$ cat src/rtl/sat_job_scheduler_pkg.sv
// Shared types for the SAT job scheduler: formula/literal types, job record and result status.
package sat_job_scheduler_pkg;

  typedef logic [7:0] lit;
  localparam int NUM_LITS = 4;
  localparam lit zero_lit = '0;
  typedef lit [NUM_LITS-1:0] formula;

  typedef enum logic [1:0] {
    RES_SAT     = 2'd0,
    RES_UNSAT   = 2'd1,
    RES_ERR     = 2'd2,
    RES_TIMEOUT = 2'd3
  } sched_status_t;

  typedef struct packed {
    formula     f;
    logic [3:0] id;
  } sched_job_t;

  // Exactly one verdict flag must be set; anything else is a kernel error.
  function automatic sched_status_t verdict(input logic sat, input logic unsat);
    if (sat && !unsat)      return RES_SAT;
    else if (unsat && !sat) return RES_UNSAT;
    else                    return RES_ERR;
  endfunction

endpackage

$ cat src/rtl/sat_job_scheduler_fifo.sv
// Synchronous job FIFO for the scheduler; extra pointer bit distinguishes full from empty.
module sched_job_fifo
  import sat_job_scheduler_pkg::*;
#(
  parameter int DEPTH = 4
) (
  input  logic       clock,
  input  logic       reset,
  input  logic       push,
  input  sched_job_t wdata,
  input  logic       pop,
  output sched_job_t rdata,
  output logic       full,
  output logic       empty
);

  localparam int AW = $clog2(DEPTH);

  sched_job_t     mem [DEPTH];
  logic [AW:0]    wr_ptr;
  logic [AW:0]    rd_ptr;

  always_ff @(posedge clock) begin
    if (reset) begin
      wr_ptr <= '0;
      rd_ptr <= '0;
    end else begin
      if (push) wr_ptr <= wr_ptr + 1'b1;
      if (pop)  rd_ptr <= rd_ptr + 1'b1;
    end
  end

  always_ff @(posedge clock) begin
    if (push) mem[wr_ptr[AW-1:0]] <= wdata;
  end

  assign rdata = mem[rd_ptr[AW-1:0]];
  assign empty = (wr_ptr == rd_ptr);
  assign full  = (wr_ptr[AW] != rd_ptr[AW]) && (wr_ptr[AW-1:0] == rd_ptr[AW-1:0]);

endmodule

$ cat src/rtl/sat_job_scheduler.sv
// Runs queued SAT jobs one at a time on a single DB_kernel and returns verdict, model and cycle count.
// Optional RUN watchdog enabled by defining SAT_SCHED_TIMEOUT_EN.
//
//  state | meaning
//  IDLE  | waiting for a queued job; pops the FIFO head into the job register
//  LOAD  | one-cycle kernel reset, run counter cleared
//  RUN   | kernel searching (k_find=1), counter advancing
//  DONE  | result presented on res_*, waiting for res_ready
module sat_job_scheduler
  import sat_job_scheduler_pkg::*;
#(
  parameter int DEPTH   = 4,
  parameter int CNT_W   = 16,
  parameter int TIMEOUT = 1000
) (
  input  logic             clock,
  input  logic             reset,
  input  logic             job_valid,
  output logic             job_ready,
  input  formula           job_formula,
  input  logic [3:0]       job_id,
  output logic             k_reset,
  output logic             k_find,
  output formula           k_formula,
  input  logic             k_ended,
  input  logic             k_sat,
  input  logic             k_unsat,
  input  formula           k_out_formula,
  output logic             res_valid,
  input  logic             res_ready,
  output sched_status_t    res_status,
  output logic [3:0]       res_id,
  output formula           res_formula,
  output logic [CNT_W-1:0] res_cycles,
  output logic             busy
);

`ifdef SAT_SCHED_TIMEOUT_EN
  localparam bit TO_EN = 1'b1;
`else
  localparam bit TO_EN = 1'b0;
`endif
  localparam logic [CNT_W-1:0] TO_LIM = CNT_W'(TIMEOUT);

  typedef enum logic [1:0] {S_IDLE, S_LOAD, S_RUN, S_DONE} state_t;

  state_t           state_q, state_d;
  sched_job_t       job_q;
  sched_job_t       fifo_rdata;
  logic             fifo_full, fifo_empty;
  logic             fifo_pop;
  logic [CNT_W-1:0] cnt_q, cnt_inc;
  logic             to_hit;

  sched_job_fifo #(.DEPTH(DEPTH)) u_fifo (
    .clock (clock),
    .reset (reset),
    .push  (job_valid && !fifo_full),
    .wdata ('{f: job_formula, id: job_id}),
    .pop   (fifo_pop),
    .rdata (fifo_rdata),
    .full  (fifo_full),
    .empty (fifo_empty)
  );

  assign cnt_inc = (&cnt_q) ? cnt_q : cnt_q + 1'b1;
  // A verdict arriving on the limit cycle takes priority over the watchdog.
  assign to_hit  = TO_EN && !k_ended && (cnt_inc == TO_LIM);

  always_comb begin
    state_d  = state_q;
    fifo_pop = 1'b0;
    k_find   = 1'b0;
    case (state_q)
      S_IDLE: if (!fifo_empty) begin
        fifo_pop = 1'b1;
        state_d  = S_LOAD;
      end
      S_LOAD: state_d = S_RUN;
      S_RUN: begin
        k_find = 1'b1;
        if (k_ended || to_hit) state_d = S_DONE;
      end
      S_DONE: if (res_ready) state_d = S_IDLE;
      default: state_d = S_IDLE;
    endcase
  end

  always_ff @(posedge clock) begin
    if (reset) begin
      state_q     <= S_IDLE;
      job_q       <= '0;
      cnt_q       <= '0;
      res_status  <= RES_SAT;
      res_id      <= '0;
      res_formula <= '0;
      res_cycles  <= '0;
    end else begin
      state_q <= state_d;
      if (fifo_pop) job_q <= fifo_rdata;
      if (state_q == S_LOAD)     cnt_q <= '0;
      else if (state_q == S_RUN) cnt_q <= cnt_inc;
      if (state_q == S_RUN && k_ended) begin
        res_status  <= verdict(k_sat, k_unsat);
        res_id      <= job_q.id;
        res_formula <= k_out_formula;
        res_cycles  <= cnt_inc;
      end else if (state_q == S_RUN && to_hit) begin
        res_status  <= RES_TIMEOUT;
        res_id      <= job_q.id;
        res_formula <= {NUM_LITS{zero_lit}};
        res_cycles  <= TO_LIM;
      end
    end
  end

  assign job_ready = !fifo_full;
  assign k_reset   = reset || (state_q == S_LOAD);
  assign k_formula = job_q.f;
  assign res_valid = (state_q == S_DONE);
  assign busy      = (state_q != S_IDLE);

endmodule

$ cat config.mk
export PLATFORM = asap7
export DESIGN_NAME = sat_job_scheduler
export DESIGN_NICKNAME = d
export VERILOG_FILES = /design/src/rtl/sat_job_scheduler_pkg.sv /design/src/rtl/sat_job_scheduler_fifo.sv /design/src/rtl/sat_job_scheduler.sv
export SDC_FILE = /design/constraint.sdc
export NUM_CORES = 1
export LEC_CHECK = 0
export BUFFER_PORTS_ARGS = -buffer_cell BUFx2_ASAP7_75t_R
export CAP_MARGIN = 0
export CORE_UTILIZATION = 24
export CORNER = BC
export DETAILED_ROUTE_END_ITERATION = 8
export GPL_ROUTABILITY_DRIVEN = 0
export PLACE_DENSITY_LB_ADDON = 0.3
export SYNTH_ARGS = -nofsm -noshare
export SYNTH_HDL_FRONTEND = slang
export SYNTH_SLANG_ARGS = --single-unit
$ cat constraint.sdc
# times in ps, capacitances in fF
create_clock -name clock -period 224 [get_ports clock]
set_input_delay 67.2 -clock clock [delete_from_list [all_inputs] [get_ports clock]]
set_output_delay 67.2 -clock clock [all_outputs]
set_load 2 [all_outputs]
==> results of run 1 <==
-- stage by stage --
| step | std cells | utilization, % | total power (W) | area (sq um) | setup TNS [ps] |
|---|---|---|---|---|---|
| floorplan | 1308 | - | 0.00512 | 167 | 0 |
| CTS | 1684 | 27.7 | 0.00699 | 191 | -59.5 |
| global route | 1701 | 28.2 | 0.00727 | 194 | -228 |
| finish | 1701 | 28.2 | 0.00700 | 194 | -62.6 |
| global placement | 1646 | 26.6 | 0.00551 | 183 | 0 |
| detailed placement | 1646 | 26.6 | 0.00552 | 183 | 0 |
-- worst register-to-register path: cells and delay by family (launching register included) --
family	cells	stage delay, ps
XOR/XNOR	1	30
AO/OA/AOI/OAI	2	40
AND/OR/NAND/NOR	2	68
flip-flops	1	44
buffers and inverters	2	37
-- synth_stat cells, drive strengths merged, types with 3 or more instances --
library cell | number | share of area, %
AND2 | 9 | 0.47
AND3 | 46 | 2.4
AO21 | 75 | 3.9
AOI21 | 3 | 0.21
AOI211 | 3 | 0.31
AOI221 | 12 | 1.5
BUF | 123 | 5.6
DFFHQN | 258 | 45
INV | 173 | 4.5
NAND2 | 199 | 10
NOR2 | 76 | 4.0
OA21 | 76 | 4.7
OA211 | 123 | 8.6
OAI21 | 14 | 0.98
OR2 | 39 | 2.0
OR3 | 51 | 2.7
OR4 | 7 | 0.43
XNOR2 | 12 | 1.2
XOR2 | 4 | 0.38
-- cell families after synthesis --
logic type	count (synthesis)
compound gates	308
xor+xnor	16
buf+inv	296
flops	258
simple gates	430
-- layer usage --
| metal | share of wire (%) | routed length (microns) |
|---|---|---|
| M3 | 43 | 1550 |
| M5 | 3.7 | 136 |
| M6 | 0 | 0 |
| M2 | 45 | 1630 |
| M4 | 8.7 | 315 |
| M7 | 0 | 0 |
-- path summary, 6_finish.rpt --
check | from | to | slack, ps
max reg2reg | u_fifo.rd_ptr[0] | u_fifo.mem[3][6] | -6
min reg2reg | res_cycles[4] | res_cycles[4] | 41
max | u_fifo.rd_ptr[1] | job_ready | -24
min | job_formula[9] | u_fifo.mem[2][13] | 16
-- final cells by class --
| class | count | area share [%] |
|---|---|---|
| clock buffers | 23 | 3.10 |
| inverters | 173 | 3.92 |
| well taps | 243 | 3.65 |
| repair buffers | 244 | 11.5 |
| clock inverters | 6 | 0.300 |
| flip-flops and latches | 258 | 38.7 |
| multi-input cells | 754 | 38.8 |
-- power groups by stage --
stage          clock network (W)  logic, W  registers, W
3_5_place_dp                   0   0.00245       0.00306
5_1_grt                  0.00152   0.00272       0.00303
3_3_place_gp                   0   0.00244       0.00307
6_report                 0.00144   0.00256       0.00300
2_1_floorplan                  0   0.00210       0.00302
4_1_cts                  0.00147   0.00251       0.00301
-- timing repair --
action	4_1_cts	5_1_grt
pin swaps	5	12
resized for setup	14	38
gates cloned	0	7
setup buffers	9	12
setup endpoints to repair	5	68
-- sequential cells by signal, indices dropped and copies added (netlist names) --
register,count
u_fifo.wr_ptr,3
u_fifo.mem,144
res_cycles,16
job_q,4
state_q,2
cnt_q,16
res_formula,32
k_formula,32
u_fifo.rd_ptr,3
res_status,2
res_id,4
-- placed cells by master (no fill, tap or decap), drive strengths merged --
cell type and count:
AND2 9, AND3 46, AND4 1, AO21 75
AO31 2, AOI21 3, AOI211 3, AOI221 12
BUF 267, DFFHQN 258, INV 179, NAND2 199
NOR2 76, NOR3 2, OA21 76, OA211 123
OAI21 14, OR2 39, OR3 51, OR4 7
XNOR2 12, XOR2 4
==> results.md, run 1 <==
* Critical path fanouts, max at 2
* I/O pin count at 166
* Post-synth net total at 1383
* M4 Usage GRT at 1.98%
* All-Layer GR Usage at 5.20%
* Fillers at 3137
* Clk sink count at 258
* # H-tree levels at 1
* Post-synthesis compound-gate area fraction at 20.5%
* Largest net degree at the start of global routing at 147
* Power Internal at 0.00478 W
* Worst skew pair latency at 67 ps
* Sequential share of power at 42.9%
* RSZ-0062 raised after global routing: yes
* Critical path class: flip-flop to primary output
* Max Slew Vio Count at 0
* Violated checks: setup timing
* Routed vias at 10900
* Synthesized flop and latch total at 258
* Sw Share at 31.8%
* DRC at 0
* Layout area overhead at 16.6%
* Crit path buffers/inverters at 2
* Multi-input combinational cell area at 75.4 sq um
* CP arrival at 180 ps
* Seq/Total Area, Yosys at 45.1%
* Number of global-route vias before repair at 9842
* CTS Hold Bufs at 0
* GRT overflow at 0
* Simple-gate portion of the synthesized area at 22.7%
* Status: finished with violations
* LEAKAGE at 127 nW
* Max Freq at 4.04 GHz
* Main synth FF type: DFFHQNx1
* Max Cap Viol at 0
* Critical Path Slowest Stage Cell: DFFHQNx3
* Grt M3 use at 9.45%
* Core area at 689 sq um
* PortBufs at 165
* CP Capture Type: primary output
* Clock share of power at 20.5%
* Vias per inst at 6.40
* Dpl ws at 2.42 ps
* Register area at 75.3 sq um
* Die extent in y at 28.3 microns
* Worst Setup Start Kind: flip-flop
* Drt pass-1 iters at 4
* HP Class: input pin to flip-flop
* Dpl hpwl at 2360 microns
* Main combinational cell family by area after synthesis: simple AND/OR/NAND/NOR gates
* Cell chain of the critical path: XNOR2x2 > AND3x1 > INVx1 > BUFx3
* Reg2Reg Depth at 7
* Worst Slack Setup Final at -23.5 ps
* Core Rows at 97
* Antenna cells at 0
* Pwr per Cell Area at 36000 mW/mm^2
* CP max stage delay at 49 ps
* Post-route ant nets at 0
* Final Setup Violations at 13
* CTS tree: built
* Critical path depth at 4
* Grt M2 use at 12.9%
* CTS root buf: BUFx8
* WP data required at 157 ps
* GR peak layer: M2
* Cell family with most CP delay: flip-flops
* Post-Syn Area at 167 sq um
* Total CTS buffers at 17
* Die area at 804 sq um
* Switching power at 0.00223 W
* Cells after Synth at 1308
* Yosys synthesis warning count at 1
* Xor and xnor fraction of the mapped netlist area at 1.54%
* Hold_ws at 15.8 ps
* Die Wd at 28.3 microns
* Logic gate share of total power at 36.6%
* Period utilization at 110%
* Ys async rst share at 0%
* Starting DRT DRC Count at 271
* Worst-Margin Slew at 198 ps
* Worst slew margin at 38.0%
* Final nets at 1523
* Worst IR Drop VDD at 9390 uV
* CTS clk-pin slew, worst paths at 15 ps
* Synth unique cells at 24
* Clock Tree Buf Depth at 3
* Initial Utilization at 24.2%
* Period minus WS final at 248 ps
* Drt total wl at 3630 microns
* Hold depth at 2
* First-pass GRT wire length at 5410 microns
* Share of cells above drive strength 1 at 38.3%
* Worst Skew at 6.32 ps
* Final-report hold violation count at 0
* Post-synthesis adder-cell area fraction at 0%
* WL per Instance at 2.13 microns
* Syn Area/Cell at 0.127 sq um
No activity file was read; power rests on OpenSTA's default activity.
==> run 2: changes to the inputs <==
Settings changed: SETUP_SLACK_MARGIN from default to 40.0.
==> run 2 against run 1 <==
  * The flow still finishes with violations (setup timing)
  * Utilization increased by 3.9 points
  * Non-clock buffer count grew 130
  * Via count grew 10%
  * Critical endpoint unchanged
  * Largest cell class unchanged
  * Largest power group is now combinational logic
==> results.md, run 2 (synthesis gave the netlist of run 1 again) <==
* Dpl ws at -1.16 ps (-3.58 ps)
* Critical path class: flip-flop to primary output
* Drt total wl at 4220 microns (+16%)
* Final nets at 1656 (+8.7%)
* WL per Instance at 2.30 microns (+7.8%)
* Critical path fanouts, max at 2 (unchanged)
* Flip-flop count of the largest register after layout at 144 (unchanged)
* Clk sink count at 258 (unchanged)
* Antenna cells at 0 (unchanged)
* Worst Setup Start Kind: flip-flop
* Final-report hold violation count at 0 (unchanged)
* Violated checks: setup timing
* DRC at 0 (unchanged)
* Max Freq at 4.03 GHz (-0.17%)
* Final Setup Violations at 33 (+20)
* Worst skew pair latency at 67 ps (about the same)
* Worst slew margin at 58.6% (+21 points)
* Post-route ant nets at 0 (unchanged)
* Largest net degree at the start of global routing at 74 (-50%)
* # H-tree levels at 1 (unchanged)
* Worst Skew at 7.00 ps (+0.677 ps)
* Share of cells above drive strength 1 at 51.2% (+13 points)
* RSZ-0062 raised after global routing: yes
* Max Cap Viol at 0 (unchanged)
* CP arrival at 181 ps (about the same)
* Flop2flop setup slack at -8 ps (-3 ps)
* CP Capture Type: primary output
* CTS tree: built
* Period utilization at 111% (+0.19 points)
* Total CTS buffers at 16 (-1)
* Worst Slack Setup Final at -23.9 ps (-0.419 ps)
* GRT overflow at 0 (unchanged)
* Pwr per Cell Area at 36100 mW/mm^2 (+0.13%)
* Vias per inst at 6.54 (+2.2%)
* Layout area overhead at 32.6%
* Clock Tree Buf Depth at 3 (unchanged)
* Worst-Margin Slew at 133 ps (-65.9 ps)
* Final Cell Area at 221 sq um (+14%)
* Period minus WS final at 248 ps (+0.419 ps)
* Die extent in y at 28.3 microns (unchanged)
* CTS root buf: BUFx8
* Status: finished with violations
* All-Layer GR Usage at 5.98% (+0.78 points)
* Max Slew Vio Count at 0 (unchanged)
* Core Rows at 97 (unchanged)
* Commonest cells after routing, fill and taps aside: 255 x DFFHQNx1, 196 x BUFx3, 165 x INVx1
* CTS clk-pin slew, worst paths at 14 ps (about the same)
* PortBufs at 165 (unchanged)
* I/O pin count at 166 (unchanged)
* First-pass GRT wire length at 6150 microns (+14%)
* Final Power at 0.00797 W (+14%)
* Die area at 804 sq um (unchanged)
* Placed cell area at 187 sq um (+2.3%)
* Drt pass-1 iters at 4 (unchanged)
* Dpl hpwl at 2440 microns (+3.4%)
* Hold_ws at 15.3 ps (-0.475 ps)
* Number of global-route vias before repair at 11000 (+12%)
* LEAKAGE at 161 nW (+27%)
* Core area at 689 sq um (unchanged)
* Starting DRT DRC Count at 237 (-13%)
* Routed vias at 12000 (+10%)
* Most common cell after layout, fill and taps aside: DFFHQNx1
* WP data required at 157 ps (about the same)
* HP Class: input pin to flip-flop
* Die Wd at 28.3 microns (unchanged)
* Worst IR Drop VDD at 9580 uV (+2.0%)
* Initial Utilization at 24.2% (unchanged)
run 2: cell types whose count changed in the layout (fill, tap and decap cells not counted), moves of 14 or more:
cell and delta:
BUFx2 -82, BUFx6f +39, NOR2x2 +35, BUFx3 +149, NAND2x2 +81, NAND2x1 -81
BUFx12f +14, NOR2x1 -35
run 2: per-stage QoR:
stage	utilization (%)	cells	TNS (ps)
6_report	32.1	1834	-126
5_1_grt	32.1	1834	-269
3_3_place_gp	27.2	1650	0
2_1_floorplan	-	1308	0
3_5_place_dp	27.2	1650	-5.34
4_1_cts	30.8	1790	-59.5
run 2: final cells by class:
type,count,area (sq um)
clock buffer,25,6.01
clock inverter,3,0.554
fill,3189,468
inverter,173,7.76
multi-input combinational,758,83.4
sequential,258,75.3
tap,243,7.09
timing repair buffer,374,40.8
run 2: worst paths after layout:
path,start,endpoint,cells past startpoint
worst max register to register,u_fifo.rd_ptr[1],k_formula[10],6
worst min-delay path,job_formula[19],u_fifo.mem[1][23],2
worst min register to register,cnt_q[15],cnt_q[15],1
worst max-delay path,u_fifo.rd_ptr[1],job_ready,4
run 2: worst max-delay path, stage by stage, from the launching register on:
cell      delay, ps
DFFHQNx3         49
XNOR2x2          24
AND3x1           18
INVx1             6
BUFx3            14
run 2: timing repair:
| action | in CTS | in global routing |
|---|---|---|
| gates cloned | 34 | 12 |
| hold buffers | 0 | 0 |
| pin swaps | 41 | 63 |
| setup buffers | 78 | 32 |
| setup endpoints to repair | 305 | 322 |
| resized for setup | 238 | 89 |
run 2: report_power, final:
group          total, W  internal [W]  switching (W)
logic           0.00350       0.00204        0.00146
clock network   0.00141      0.000750       0.000663
registers       0.00307       0.00264       0.000428
total           0.00797       0.00542        0.00255
run 2: routing by layer:
layer  vias up  track usage [%]  wire length (microns)
M1        4761                -                      -
M2        6662             14.5                   1810
M3         473             11.5                   1900
M4          91             1.96                    356
M5           2             1.35                    149
M6           0                0                      0
M7           -                0                      0
